--- config.mk ---
export PLATFORM = asap7
export DESIGN_NAME = multi_light_manager
export DESIGN_NICKNAME = d
export VERILOG_FILES = /design/src/rtl/multi_light_manager.sv
export SDC_FILE = /design/constraint.sdc
export NUM_CORES = 1
export LEC_CHECK = 0
export BUFFER_PORTS_ARGS = -buffer_cell BUFx2_ASAP7_75t_R
export CORE_MARGIN = 1
export CORE_UTILIZATION = 55
export CORNER = TC
export DETAILED_ROUTE_END_ITERATION = 10
export PLACE_DENSITY = 0.79
export SYNTH_ARGS = -nofsm -noshare
export SYNTH_HDL_FRONTEND = slang
export SYNTH_SLANG_ARGS = --single-unit
--- constraint.sdc ---
# times in ps, capacitances in fF
create_clock -name clk_i -period 510 [get_ports clk_i]
set_input_delay 102 -clock clk_i [delete_from_list [all_inputs] [get_ports clk_i]]
set_output_delay 102 -clock clk_i [all_outputs]
set_load 2 [all_outputs]
--- src/rtl/multi_light_manager.sv ---
// -----------------------------------------------------------------------------
// multi_light_manager
//
// Drives NUM_CHANNELS independent PWM light outputs from a single rotary
// encoder. The encoder's step pulses move the target brightness of the
// currently selected channel. A slow ramp then fades each channel's current
// brightness toward its target, one LSB per prescaler tick. A shared PWM
// counter turns each channel's duty value into a registered pulse train.
//
// Ports
//   clk_i     in   1              single rising-edge clock
//   rst_i     in   1              asynchronous active-high reset
//   inc_i     in   1              one-clock pulse: raise selected target
//   dec_i     in   1              one-clock pulse: lower selected target
//   next_i    in   1              one-clock pulse: select next channel
//   pwm_o     out  NUM_CHANNELS   registered PWM outputs
//   chan_o    out  clog2(NCH)     selected channel index
//   target_o  out  N              target brightness of the selected channel
//
// The control inputs are plain event pulses. There is no handshake: each
// clock cycle in which a pulse is high counts as exactly one event.
// -----------------------------------------------------------------------------
module multi_light_manager #(
    parameter int NUM_CHANNELS   = 4,
    parameter int PWM_VALUE_SIZE = 8,
    parameter int BRIGHTNESS_INC = 5,
    parameter int SATURATE       = 1,
    parameter int RAMP_DIV       = 1000
) (
    input  logic                            clk_i,
    input  logic                            rst_i,
    input  logic                            inc_i,
    input  logic                            dec_i,
    input  logic                            next_i,
    output logic [NUM_CHANNELS-1:0]         pwm_o,
    output logic [$clog2(NUM_CHANNELS)-1:0] chan_o,
    output logic [PWM_VALUE_SIZE-1:0]       target_o
);

    localparam int N   = PWM_VALUE_SIZE;
    localparam int CW  = $clog2(NUM_CHANNELS);
    // A divider of 1 still needs a 1-bit register; it simply ticks every clock.
    localparam int PSW = (RAMP_DIV > 1) ? $clog2(RAMP_DIV) : 1;

    localparam logic [N-1:0]   MAX_V     = '1;
    localparam logic [N-1:0]   CNT_LAST  = {{(N-1){1'b1}}, 1'b0};  // 2^N-2
    localparam logic [N:0]     INC_W     = (N+1)'(BRIGHTNESS_INC);
    localparam logic [PSW-1:0] PS_LAST   = PSW'(RAMP_DIV - 1);
    localparam logic [CW-1:0]  CHAN_LAST = CW'(NUM_CHANNELS - 1);

    logic [N-1:0]   t_q [NUM_CHANNELS];   // target brightness
    logic [N-1:0]   c_q [NUM_CHANNELS];   // current (fading) brightness
    logic [N-1:0]   d_q [NUM_CHANNELS];   // duty latched at period start
    logic [CW-1:0]  chan_q;
    logic [PSW-1:0] ps_q;
    logic [N-1:0]   cnt_q;

    logic           ramp_tick;
    logic [N-1:0]   tgt_sel;
    logic [N:0]     sum_w;
    logic [N:0]     diff_w;
    logic [N-1:0]   tgt_next;
    logic [N-1:0]   duty_eff [NUM_CHANNELS];

    assign ramp_tick = (ps_q == PS_LAST);

    // The selected channel's next target. The extra top bit of the sum or
    // difference flags an overflow or a borrow, which decides between clamping
    // and wrapping. An inc and a dec in the same cycle cancel each other out.
    always_comb begin
        tgt_sel  = t_q[chan_q];
        sum_w    = {1'b0, tgt_sel} + INC_W;
        diff_w   = {1'b0, tgt_sel} - INC_W;
        tgt_next = tgt_sel;
        if (inc_i && !dec_i) begin
            tgt_next = (SATURATE != 0 && sum_w[N]) ? MAX_V : sum_w[N-1:0];
        end else if (dec_i && !inc_i) begin
            tgt_next = (SATURATE != 0 && diff_w[N]) ? '0 : diff_w[N-1:0];
        end
    end

    // At counter value 0 the freshly latched duty must already apply. This
    // keeps the whole period on one duty value, so a change never shortens or
    // stretches a pulse.
    always_comb begin
        for (int i = 0; i < NUM_CHANNELS; i++) begin
            duty_eff[i] = (cnt_q == '0) ? c_q[i] : d_q[i];
        end
    end

    always_ff @(posedge clk_i or posedge rst_i) begin
        if (rst_i) begin
            chan_q <= '0;
            ps_q   <= '0;
            cnt_q  <= '0;
            pwm_o  <= '0;
            for (int i = 0; i < NUM_CHANNELS; i++) begin
                t_q[i] <= '0;
                c_q[i] <= '0;
                d_q[i] <= '0;
            end
        end else begin
            ps_q  <= ramp_tick ? '0 : ps_q + 1'b1;
            cnt_q <= (cnt_q == CNT_LAST) ? '0 : cnt_q + 1'b1;

            // A step pulse that coincides with next_i still uses the old chan_q.
            t_q[chan_q] <= tgt_next;
            if (next_i) begin
                chan_q <= (chan_q == CHAN_LAST) ? '0 : chan_q + 1'b1;
            end

            for (int i = 0; i < NUM_CHANNELS; i++) begin
                // The fade always starts from the present value, so retargeting
                // mid-fade only changes the direction and never jumps.
                if (ramp_tick) begin
                    if (c_q[i] < t_q[i]) begin
                        c_q[i] <= c_q[i] + 1'b1;
                    end else if (c_q[i] > t_q[i]) begin
                        c_q[i] <= c_q[i] - 1'b1;
                    end
                end
                if (cnt_q == '0) begin
                    d_q[i] <= c_q[i];
                end
                pwm_o[i] <= (cnt_q < duty_eff[i]);
            end
        end
    end

    assign chan_o   = chan_q;
    assign target_o = tgt_sel;

endmodule

======== Word-level counts from Yosys, hierarchy flattened ========
Cells that the tools add are included.
cells by class
  bitwise gates (word level) .............. 1
  magnitude comparators ................... 14
  muxes and demuxes ....................... 25
  add/sub/neg operators ................... 13
  reduce and logical (&&, ||, !) cells .... 14
  equal/unequal tests ..................... 3
operators with widths
  operator                                                    number
  two-way mux 8 bit                                           20
  less-than comparator 8 bit                                  8
  adder 8 x 1 -> 8 bit, second input constant                 5
  bitwise mux 32 bit                                          1
  greater-than comparator 8 bit                               4
  subtractor 8 x 1 -> 8 bit, second input constant            4
  binary-select mux 8 bit (select 2 bit)                      1
  demux 8 bit (select 2 bit)                                  1
  adder 10 x 1 -> 10 bit, second input constant               1
  == test 10 bit, second input constant                       1
  two-way mux 10 bit                                          1
  adder 8 x 3 -> 9 bit, second input constant                 1
  subtractor 8 x 3 -> 9 bit, second input constant            1
  == test 8 bit, second input constant                        1
  zero test 8 bit                                             1
  AND reduction 2 bit                                         4
  nonzero test 2 bit                                          4
  greater-or-equal comparator 3 bit, second input constant    1
  logical AND 1 bit                                           3
  less-than comparator 3 x 1 -> 1 bit, second input constant  1
  inverter 2 -> 3 bit                                         1
  adder 2 x 1 -> 2 bit, second input constant                 1
  == test 2 bit, second input constant                        1
  zero test 1 bit                                             2
  two-way mux 2 bit                                           1
storage, ports and cells
  output and inout bits ................... 14
  bits in registers ....................... 120
  logic and storage cells ................. 86

======== Depth between registers and ports, before layout ========
Gate-level depths: netlist (run 1).
  depth after elaboration ................. 9
  mapped depth ............................ 14
  gate-level depth less buffers ........... 12

======== Worst setup path after synthesis (run 1) ========
OpenSTA, ideal clock, no wires.
  kind .................................... register to register
  from .................................... register c_q[25] (netlist bit)
  to ...................................... register c_q[30] (netlist bit)
  stages on the path, launching flop included .. 13
  arrival time ............................ 412.6 ps
  buffers on the path ..................... 1
  required time ........................... 491.1 ps
  setup slack ............................. 78.6 ps
  setup time .............................. 18.9 ps
  path through ............................ DFFASRHQNx1 -> INVx1 -> AO211x2 -> AO32x1 -> AO221x1 -> BUFx3 -> INVx1 -> FAx1 -> INVx1 -> OR3x1 -> OR4x1 -> AO21x1 -> XNOR2x2
on the way
  word-level cells in the longest chain between the ends .. 3
  elaborated cells between the ends (all ways) .. 8
ends and longest elaborated chain
  item                                                      RTL line  RTL
  from (decl)                                               52        logic [N-1:0] c_q [NUM_CHANNELS];
  from (signal, indexed assignment)                         117       c_q[i] <= c_q[i] + 1'b1;
  from (signal, indexed assignment)                         119       c_q[i] <= c_q[i] - 1'b1;
  subtractor 8 x 1 -> 8 bit (tied with other cells)         119
  two-way mux 8 bit or nonzero test 2 bit (tied branches)   -
  two-way mux 8 bit or AND reduction 2 bit (tied branches)  -
Several ways; a longest one is shown, not always the timed one. The select of a mux whose other input is x is not followed.
A chain may end at the register's enable or synchronous reset.

======== Worst setup path in the final report (run 1) ========
  from .................................... register chan_q[0], in the netlist chan_o[0]
  to ...................................... output target_o[3]
on the way
  word-level cells in the longest chain between the ends .. 4
ends and longest elaborated chain
  item                                                   RTL line  RTL
  from (decl)                                            54        logic [CW-1:0] chan_q;
  from (signal assigned)                                 109       chan_q <= (chan_q == CHAN_LAST) ? '0 : chan_q + 1'b1;
  inverter 2 -> 3 bit (not written as such)              71        tgt_sel = t_q[chan_q];
  binary-select mux 8 bit (select 2 bit)                 71
  two-way mux 8 bit (not written as such) (2 in series)  71
  to (decl)                                              37        output logic [PWM_VALUE_SIZE-1:0] target_o
No other way between the ends. The select of a mux whose other input is x is not followed.

==> results of run 1 <==
layer usage:
| metal | GRT usage [%] | part of all wire [%] | wire, µm | vias up |
|---|---|---|---|---|
| M5 | 1.738 | 1.1 | 27 | 0 |
| M1 | - | - | - | 3214 |
| M2 | 25.43 | 38 | 901 | 4842 |
| M7 | 0 | 0 | 0 | - |
| M3 | 21.14 | 52 | 1235 | 525 |
| M6 | 0 | 0 | 0 | 0 |
| M4 | 2.145 | 9.7 | 232 | 35 |
worst max-delay path by stage:
| stage | cells after the start | start | slack (ps) | to |
|---|---|---|---|---|
| 5_1_grt | 6 | chan_o[0] | 31 | target_o[3] |
| 2_1_floorplan | 12 | c_q[25] | 79 | c_q[30] |
| 6_report | 6 | chan_o[0] | 45 | target_o[3] |
| 3_5_place_dp | 10 | c_q[17] | 85 | c_q[22] |
| 4_1_cts | 6 | chan_o[0] | 51 | target_o[3] |
| 3_3_place_gp | 11 | t_q[15] | 88 | c_q[12] |
cell usage in the layout, fill, tap and decap left out, drive strengths merged, types with 10 or more instances in the layout:
cell type	instances
AO22	13
XOR2	20
OR4	24
AND2	31
OA211	27
OR2	15
DFFASRHQN	120
AO211	11
AOI22	16
AO21	65
OR3	36
AND3	24
AND4	14
AOI21	11
INV	98
OR5	15
NOR2	10
NAND2	86
BUF	62
OAI21	15
XNOR2	40
TIEHI	120
OA21	69
flip-flops by register name (all words and copies together), names as in the netlist:
register  count
cnt_q         8
c_q          32
chan_o        2
pwm_o         4
d_q          32
ps_q         10
t_q          32
cell type report:
type / count / share of cell area (%)
Clock buffer: 23 / 3.334
Clock inverter: 9 / 0.9757
Inverter: 91 / 2.991
Multi-Input combinational cell: 606 / 50.67
Sequential cell: 120 / 33.45
Tap cell: 110 / 2.359
Tie cell: 120 / 3.860
Timing Repair Buffer: 39 / 2.359
metrics by stage:
stage | cells | instance area [µm²] | hold WS (ps) | worst slack, ps
floorplan | 982 | 128.3 | 53.45 | 78.56
global placement | 1086 | 130.1 | 55.95 | 88.15
detailed placement | 1086 | 130.1 | 56.33 | 85.00
CTS | 1118 | 136.0 | 46.56 | 51.20
global route | 1118 | 136.0 | 42.19 | 31.50
finish | 1118 | 136.0 | 46.42 | 44.56
power breakdown:
| group | internal (W) | leakage (nW) | switching (W) | total, W |
|---|---|---|---|---|
| clock network | 0.000193 | 7.86 | 0.000131 | 0.000323 |
| registers | 0.000255 | 18.9 | 0.0000581 | 0.000313 |
| logic | 0.000295 | 80.7 | 0.000328 | 0.000623 |
| total | 0.000743 | 107 | 0.000517 | 0.00126 |
cell families (layout without fill, tap and decap cells):
logic type	after synthesis	after routing	synth area share [%]
compound gates	266	266	26.04
xor+xnor	60	60	7.814
fa+ha+maj	10	10	1.302
buf+inv	136	162	7.068
flops	120	120	36.94
other cells	1	120	0.03552
simple gates	270	270	20.80
synthesized netlist by cell type, drive strengths merged (10+ instances only):
cell type  number
AOI22          16
BUF            45
AND4           14
NOR2           10
OA211          27
AOI21          11
AND2           31
OA21           69
OR3            36
AO211          11
OAI21          15
XNOR2          40
AND3           24
OR4            24
AO22           13
DFFASRHQN     120
OR5            15
INV            91
XOR2           20
OR2            15
NAND2          86
AO21           65
==> out/metrics.cfg, run 1 <==
[worst_setup_path]
reg2reg_from=c_q[16]
r2r_slack_ps=72
crit_fanout=36
r2r_cells=10
critical_path.top_delay_family=buffers and inverters
crit_chain=BUFx3 > NAND2x1 > OA211x2 > NOR2x1 > INVx2 > BUFx2
worstPathRequired_ps=408
critPathCaptureType=primary output
r2r-end=c_q[22]
crit_slowest_cell=DFFASRHQNx1
crit_type=register to primary output
slowest_delay_ps=63
critical_path_buf_inv_count=3
arrival_ps=363
startpoint_type=register

[timing]
drv_slew=0
fin_skew_ps=6.067
fin_crit_sh_pct=91.26
fmax_mhz=2149
setup_viol=0
fin_crit_ps=465.4
hold_viol_final=0
tns_ps=0
worst_pin_slew_ps=243.6
worst_slew_margin_rel_pct=23.87
rsz0062_at_grt=no

[detailed_routing]
drc=0
first_pass_iters=4
drt_iter0_markers=200
wl_per_cell_um=2.143
via_per_inst=7.707
ant_nets=0
num_vias=8616
wl_um=2396

[min_path]
whs_path_depth=2
min_to=chan_o[0]
min_path_type=input pin to register
worstHoldStart=next_i

[cells_and_area]
drive_gt1_share_pct=31.25
post-route-util_pct=61.44
final_nets=1004
diodes=0
syn2layout_area_growth_pct=10.43
n_fill_cell=1140
seq_area_um2=45.49
multi_input_area_um2=68.91

[floorplanning]
core_area_um2=221.3
start_util_pct=55.64
dieHeight_um=16.96
die-area_um2=287.7
rows=55
die_w_um=16.96
io_pins=19

[job]
maxCapViolCount=0

[outcome]
outcome=finished, final reports clean

[clocking]
cts-root-buf=BUFx4
cts_buffers=17
cts.sink_count=120
cts_tree=done
cts_resized=0
cts_hold_buf=0
cts_setup_buffers=0
h-tree-depth=4
insertion_delay_ps=84
clock_path_buffers=2
clk_pin_slew_ps=16

[synth]
yosysWarnings=1
avgSynthCellArea_um2=0.1427
yosys.area.top_type=DFFASRHQNx1
synth-main-ff-cell=DFFASRHQNx1
syn_area_um2=123.1
synth_seq_cells=120
netlist_top_cells_area=DFFASRHQNx1, NAND2x1, OA21x2
synth-seq-area-share_pct=36.94
netlist_instances=863
synth_cell_types=50
synth_top_area_share_pct=36.94
async_reset_ff_share_pct=100.0

[place]
portBuffers=18
globalplace.congestion=0.5625
dp_hpwl_um=1730

[power]
peakVddDrop_mv=3.854
p_leak_nw=107.5
finalPower_w=0.001259
power_density_nw_per_um2=9262

[grt]
grt_max_degree=71
grtUsageTotal_pct=10.33
grt_pass1_vias=7652
overflow=0
grt_pass1_wl_um=3849

No activity file was read; power rests on OpenSTA's default activity.
==> inputs of run 2 (changes only) <==
--- a/config.mk
+++ b/config.mk
@@ -6,6 +6,7 @@
 export NUM_CORES = 1
 export LEC_CHECK = 0
 export BUFFER_PORTS_ARGS = -buffer_cell BUFx2_ASAP7_75t_R
+export CAP_MARGIN = 5
 export CORE_MARGIN = 1
 export CORE_UTILIZATION = 55
 export CORNER = TC
==> constraint.sdc (replaced) <==
# times in ps, capacitances in fF
create_clock -name clk_i -period 480 [get_ports clk_i]
set_input_delay 96 -clock clk_i [delete_from_list [all_inputs] [get_ports clk_i]]
set_output_delay 96 -clock clk_i [all_outputs]
set_load 2 [all_outputs]
==> out/metrics.cfg, run 2 (same netlist as run 1, synthesis figures left out) <==
[timing]
fin_crit_ps=461.1
whs_ps=38.57
fmax_mhz=2169
worst_pin_slew_ps=144.1
rsz0062_at_grt=no
drv_slew=0
worst_slew_margin_rel_pct=54.97
setup_viol=0
fin_crit_sh_pct=96.07
tns_ps=0
hold_viol_final=0
fin_skew_ps=5.844

[place]
globalplace.congestion=0.5605
post-place-cells=1093
dp_hpwl_um=1791
portBuffers=18

[cells_and_area]
layout_common_cells=DFFASRHQNx1, TIEHIx1, INVx1, NAND2x1, OA21x2
post-route-util_pct=61.52
final_cells=1125
final_nets=1011
largestRegisters=c_q x32, d_q x32, t_q x32
drive_gt1_share_pct=31.72
diodes=0
syn2layout_area_growth_pct=10.56

[floorplanning]
start_util_pct=55.64
core_area_um2=221.3
rows=55
die_w_um=16.96
io_pins=19
die-area_um2=287.7
dieHeight_um=16.96

[power]
peakVddDrop_mv=4.437
p_leak_nw=108.9
power_density_nw_per_um2=9805

[clocking]
cts-root-buf=BUFx4
cts_setup_buffers=0
clock_path_buffers=2
cts.sink_count=120
clk_pin_slew_ps=16
cts_tree=done
insertion_delay_ps=85
h-tree-depth=4
cts_hold_buf=0
cts_buffers=17
cts_resized=0

[worst_setup_path]
startpoint_type=register
crit_fanout=32
crit_type=register to primary output
arrival_ps=365
worstPathRequired_ps=384
critPathCaptureType=primary output

[detailed_routing]
ant_nets=0
wl_m3_um=1276
drc=0
wl_um=2437
wl_m2_um=884
drt_iter0_markers=257
first_pass_iters=6
highest_layer=M5
wl_per_cell_um=2.166
num_vias=8714
via_per_inst=7.746
wl_m4_um=250

[grt]
grtUsageTotal_pct=10.53
grt_pass1_vias=7579
grt_max_degree=48
grt_pass1_wl_um=3897
overflow=0

[min_path]
min_path_type=input pin to asynchronous set/reset pin

[job]
maxCapViolCount=0

[outcome]
outcome=finished, final reports clean

==> run 2: cell count changes in the layout (fill, tap and decap cells not counted), sizes merged <==
| cell | delta |
|---|---|
| BUF | +8 |
| CKINVDC | -2 |
| INV | +1 |
==> run 2: layer usage <==
metal | global-route usage, % | vias to the layer above
M7 | 0 | -
M6 | 0 | 0
M5 | 1.738 | 0
M4 | 2.282 | 26
M3 | 21.84 | 525
M2 | 25.53 | 4936
M1 | - | 3227
==> run 2: power by group <==
group | total [W] | switching, W | leakage, nW | internal [W]
Clock | 0.000333 | 0.000129 | 7.60 | 0.000204
Sequential | 0.000335 | 0.0000636 | 18.9 | 0.000271
Combinational | 0.000668 | 0.000352 | 82.4 | 0.000315
Total | 0.00133 | 0.000545 | 109 | 0.000790
==> run 2: final cells by class <==
cell class                      count  area, µm²
Tap cell                          110      3.208
Tie cell                          120      5.249
Clock buffer                       24      4.607
Inverter                           91      4.068
Timing Repair Buffer               46      3.937
Multi-Input combinational cell    606      68.91
Fill cell                        1165      85.18
Clock inverter                      8     0.6853
Sequential cell                   120      45.49
==> run 2: worst max-delay path, stage by stage, from the launching register on <==
cell and delay (ps):
DFFASRHQNx1 84, BUFx6f 43, NAND2x1 13, OA211x2 46, NOR2x2 27, INVx3 23, BUFx2 29
==> run 2: path summary, 6_finish.rpt <==
check	start	to	slack, ps	cells after the start
worst max-delay path	chan_o[0]	target_o[2]	19	6
worst min-delay path	rst_i	ps_q[4]	39	2
worst max register to register	c_q[16]	c_q[22]	41	10
worst min register to register	d_q[25]	d_q[25]	57	1
max in group asynchronous	rst_i	c_q[22]	316	3
min in group clk_i	next_i	chan_o[0]	42	2
==> run 2: stage by stage <==
stage / cell area, µm² / worst slack (ps) / total power [W]
3_5_place_dp: 130.9 / 53.29 / 0.001001
4_1_cts: 136.1 / 25.44 / 0.001333
3_3_place_gp: 130.9 / 61.18 / 0.0009969
2_1_floorplan: 128.3 / 48.56 / 0.0009337
6_report: 136.1 / 18.86 / 0.001335
5_1_grt: 136.1 / 11.53 / 0.001375
==> inputs of run 3 (changes only) <==
--- a/config.mk
+++ b/config.mk
@@ -15,3 +15,4 @@
 export SYNTH_ARGS = -nofsm -noshare
 export SYNTH_HDL_FRONTEND = slang
 export SYNTH_SLANG_ARGS = --single-unit
+export TNS_END_PERCENT = 20
==> constraint.sdc (replaced) <==
# times in ps, capacitances in fF
create_clock -name clk_i -period 530 [get_ports clk_i]
set_input_delay 106 -clock clk_i [delete_from_list [all_inputs] [get_ports clk_i]]
set_output_delay 106 -clock clk_i [all_outputs]
set_load 2 [all_outputs]
==> out/metrics.cfg, run 3 (same netlist as run 1, synthesis figures left out) <==
[worst_setup_path]
crit_fanout=36
worstPathRequired_ps=424
critPathCaptureType=primary output
arrival_ps=367
crit_type=register to primary output
startpoint_type=register

[timing]
fin_crit_sh_pct=89.32
drv_slew=0
setup_viol=0
hold_viol_final=0
tns_ps=0
worst_slew_margin_rel_pct=22.86
fmax_mhz=2112
fin_crit_ps=473.4
fin_skew_ps=10.71
rsz0062_at_grt=no
worst_pin_slew_ps=246.9

[clocking]
cts_setup_buffers=0
cts.sink_count=120
clock_path_buffers=2
insertion_delay_ps=88
cts_resized=0
h-tree-depth=4
cts_hold_buf=0
clk_pin_slew_ps=14
cts-root-buf=BUFx4
cts_buffers=17
cts_tree=done

[detailed_routing]
num_vias=8718
wl_m2_um=894
wl_m4_um=235
wl_um=2392
ant_nets=0
wl_m3_um=1227
drc=0
first_pass_iters=4
via_per_inst=7.854
wl_per_cell_um=2.155
drt_iter0_markers=214

[cells_and_area]
final_nets=997
layout_common_cells=DFFASRHQNx1, TIEHIx1, INVx1, NAND2x1, OA21x2
n_fill_cell=1150
drive_gt1_share_pct=30.70
final_area_um2=134.7
syn2layout_area_growth_pct=9.413
largestRegisters=c_q x32, d_q x32, t_q x32
final_cells=1110
diodes=0

[floorplanning]
rows=55
die_w_um=16.96
core_area_um2=221.3
start_util_pct=55.64
die-area_um2=287.7
dieHeight_um=16.96
io_pins=19

[place]
dp_hpwl_um=1749
portBuffers=18
placed_area_um2=129.5
post-place-cells=1079
globalplace.congestion=0.5707

[min_path]
min_path_type=input pin to register

[grt]
grt_pass1_wl_um=3853
grt_max_degree=68
grtUsageTotal_pct=10.39
grt_pass1_vias=7654
overflow=0

[power]
p_leak_nw=105.7
peakVddDrop_mv=3.478
power_density_nw_per_um2=8930

[outcome]
outcome=finished, final reports clean

[job]
maxCapViolCount=0

[run 3: cell types whose count changed in the layout (fill, tap and decap cells not counted)]
| cell | before | now |
|---|---|---|
| BUFx2 | 19 | 20 |
| INVx4 | 1 | 0 |
| BUFx6f | 3 | 1 |
| INVx3 | 6 | 7 |
| BUFx3 | 25 | 13 |
| BUFx8 | 2 | 3 |
| INVx5 | 3 | 0 |
[run 3: per-layer routing]
layer	share of wire, %	GRT usage (%)
M7	0	0
M6	0.084	0
M5	1.3	1.980
M4	9.8	2.241
M3	51	21.53
M2	37	24.94
[run 3: worst paths after layout]
path / endpoint / slack [ps] / cells after the start / start
min in group asynchronous: ps_q[3] / 53 / 2 / rst_i
max reg2reg: c_q[12] / 91 / 11 / t_q[15]
min reg2reg: d_q[25] / 57 / 1 / d_q[25]
max: target_o[3] / 57 / 6 / chan_o[0]
min: chan_o[0] / 50 / 2 / next_i
max in group asynchronous: d_q[8] / 325 / 3 / rst_i
[run 3: final cells by class]
class / count / area, µm² / area share, %
repair buffers: 32 / 2.595 / 1.926
tie cells: 120 / 5.249 / 3.896
inverters: 91 / 4.068 / 3.019
multi-input cells: 606 / 68.91 / 51.14
well taps: 110 / 3.208 / 2.381
flip-flops and latches: 120 / 45.49 / 33.76
clock buffers: 26 / 4.855 / 3.604
clock inverters: 5 / 0.3645 / 0.2705
[run 3: per-stage QoR]
stage,setup slack (ps),utilization [%],power (W),hold slack [ps]
floorplan,98.56,-,0.0008457,53.45
global placement,104.1,58.52,0.0008969,55.47
detailed placement,98.99,58.52,0.0009021,56.01
CTS,64.25,60.88,0.001201,48.46
global route,46.81,60.88,0.001240,45.48
finish,56.60,60.88,0.001203,50.14
[run 3: power by group]
group,switching [W],total [W],internal [W]
combinational,0.000319,0.000603,0.000284
clock,0.000110,0.000299,0.000189
sequential,0.0000558,0.000302,0.000246
total,0.000485,0.00120,0.000718
[run 3: worst max-delay path, cell delays in order, from the launching register on]
cell and delay (ps):
DFFASRHQNx1 63, BUFx3 61, NAND2x1 16, OA211x2 48, NOR2x1 32, INVx2 21
BUFx2 27
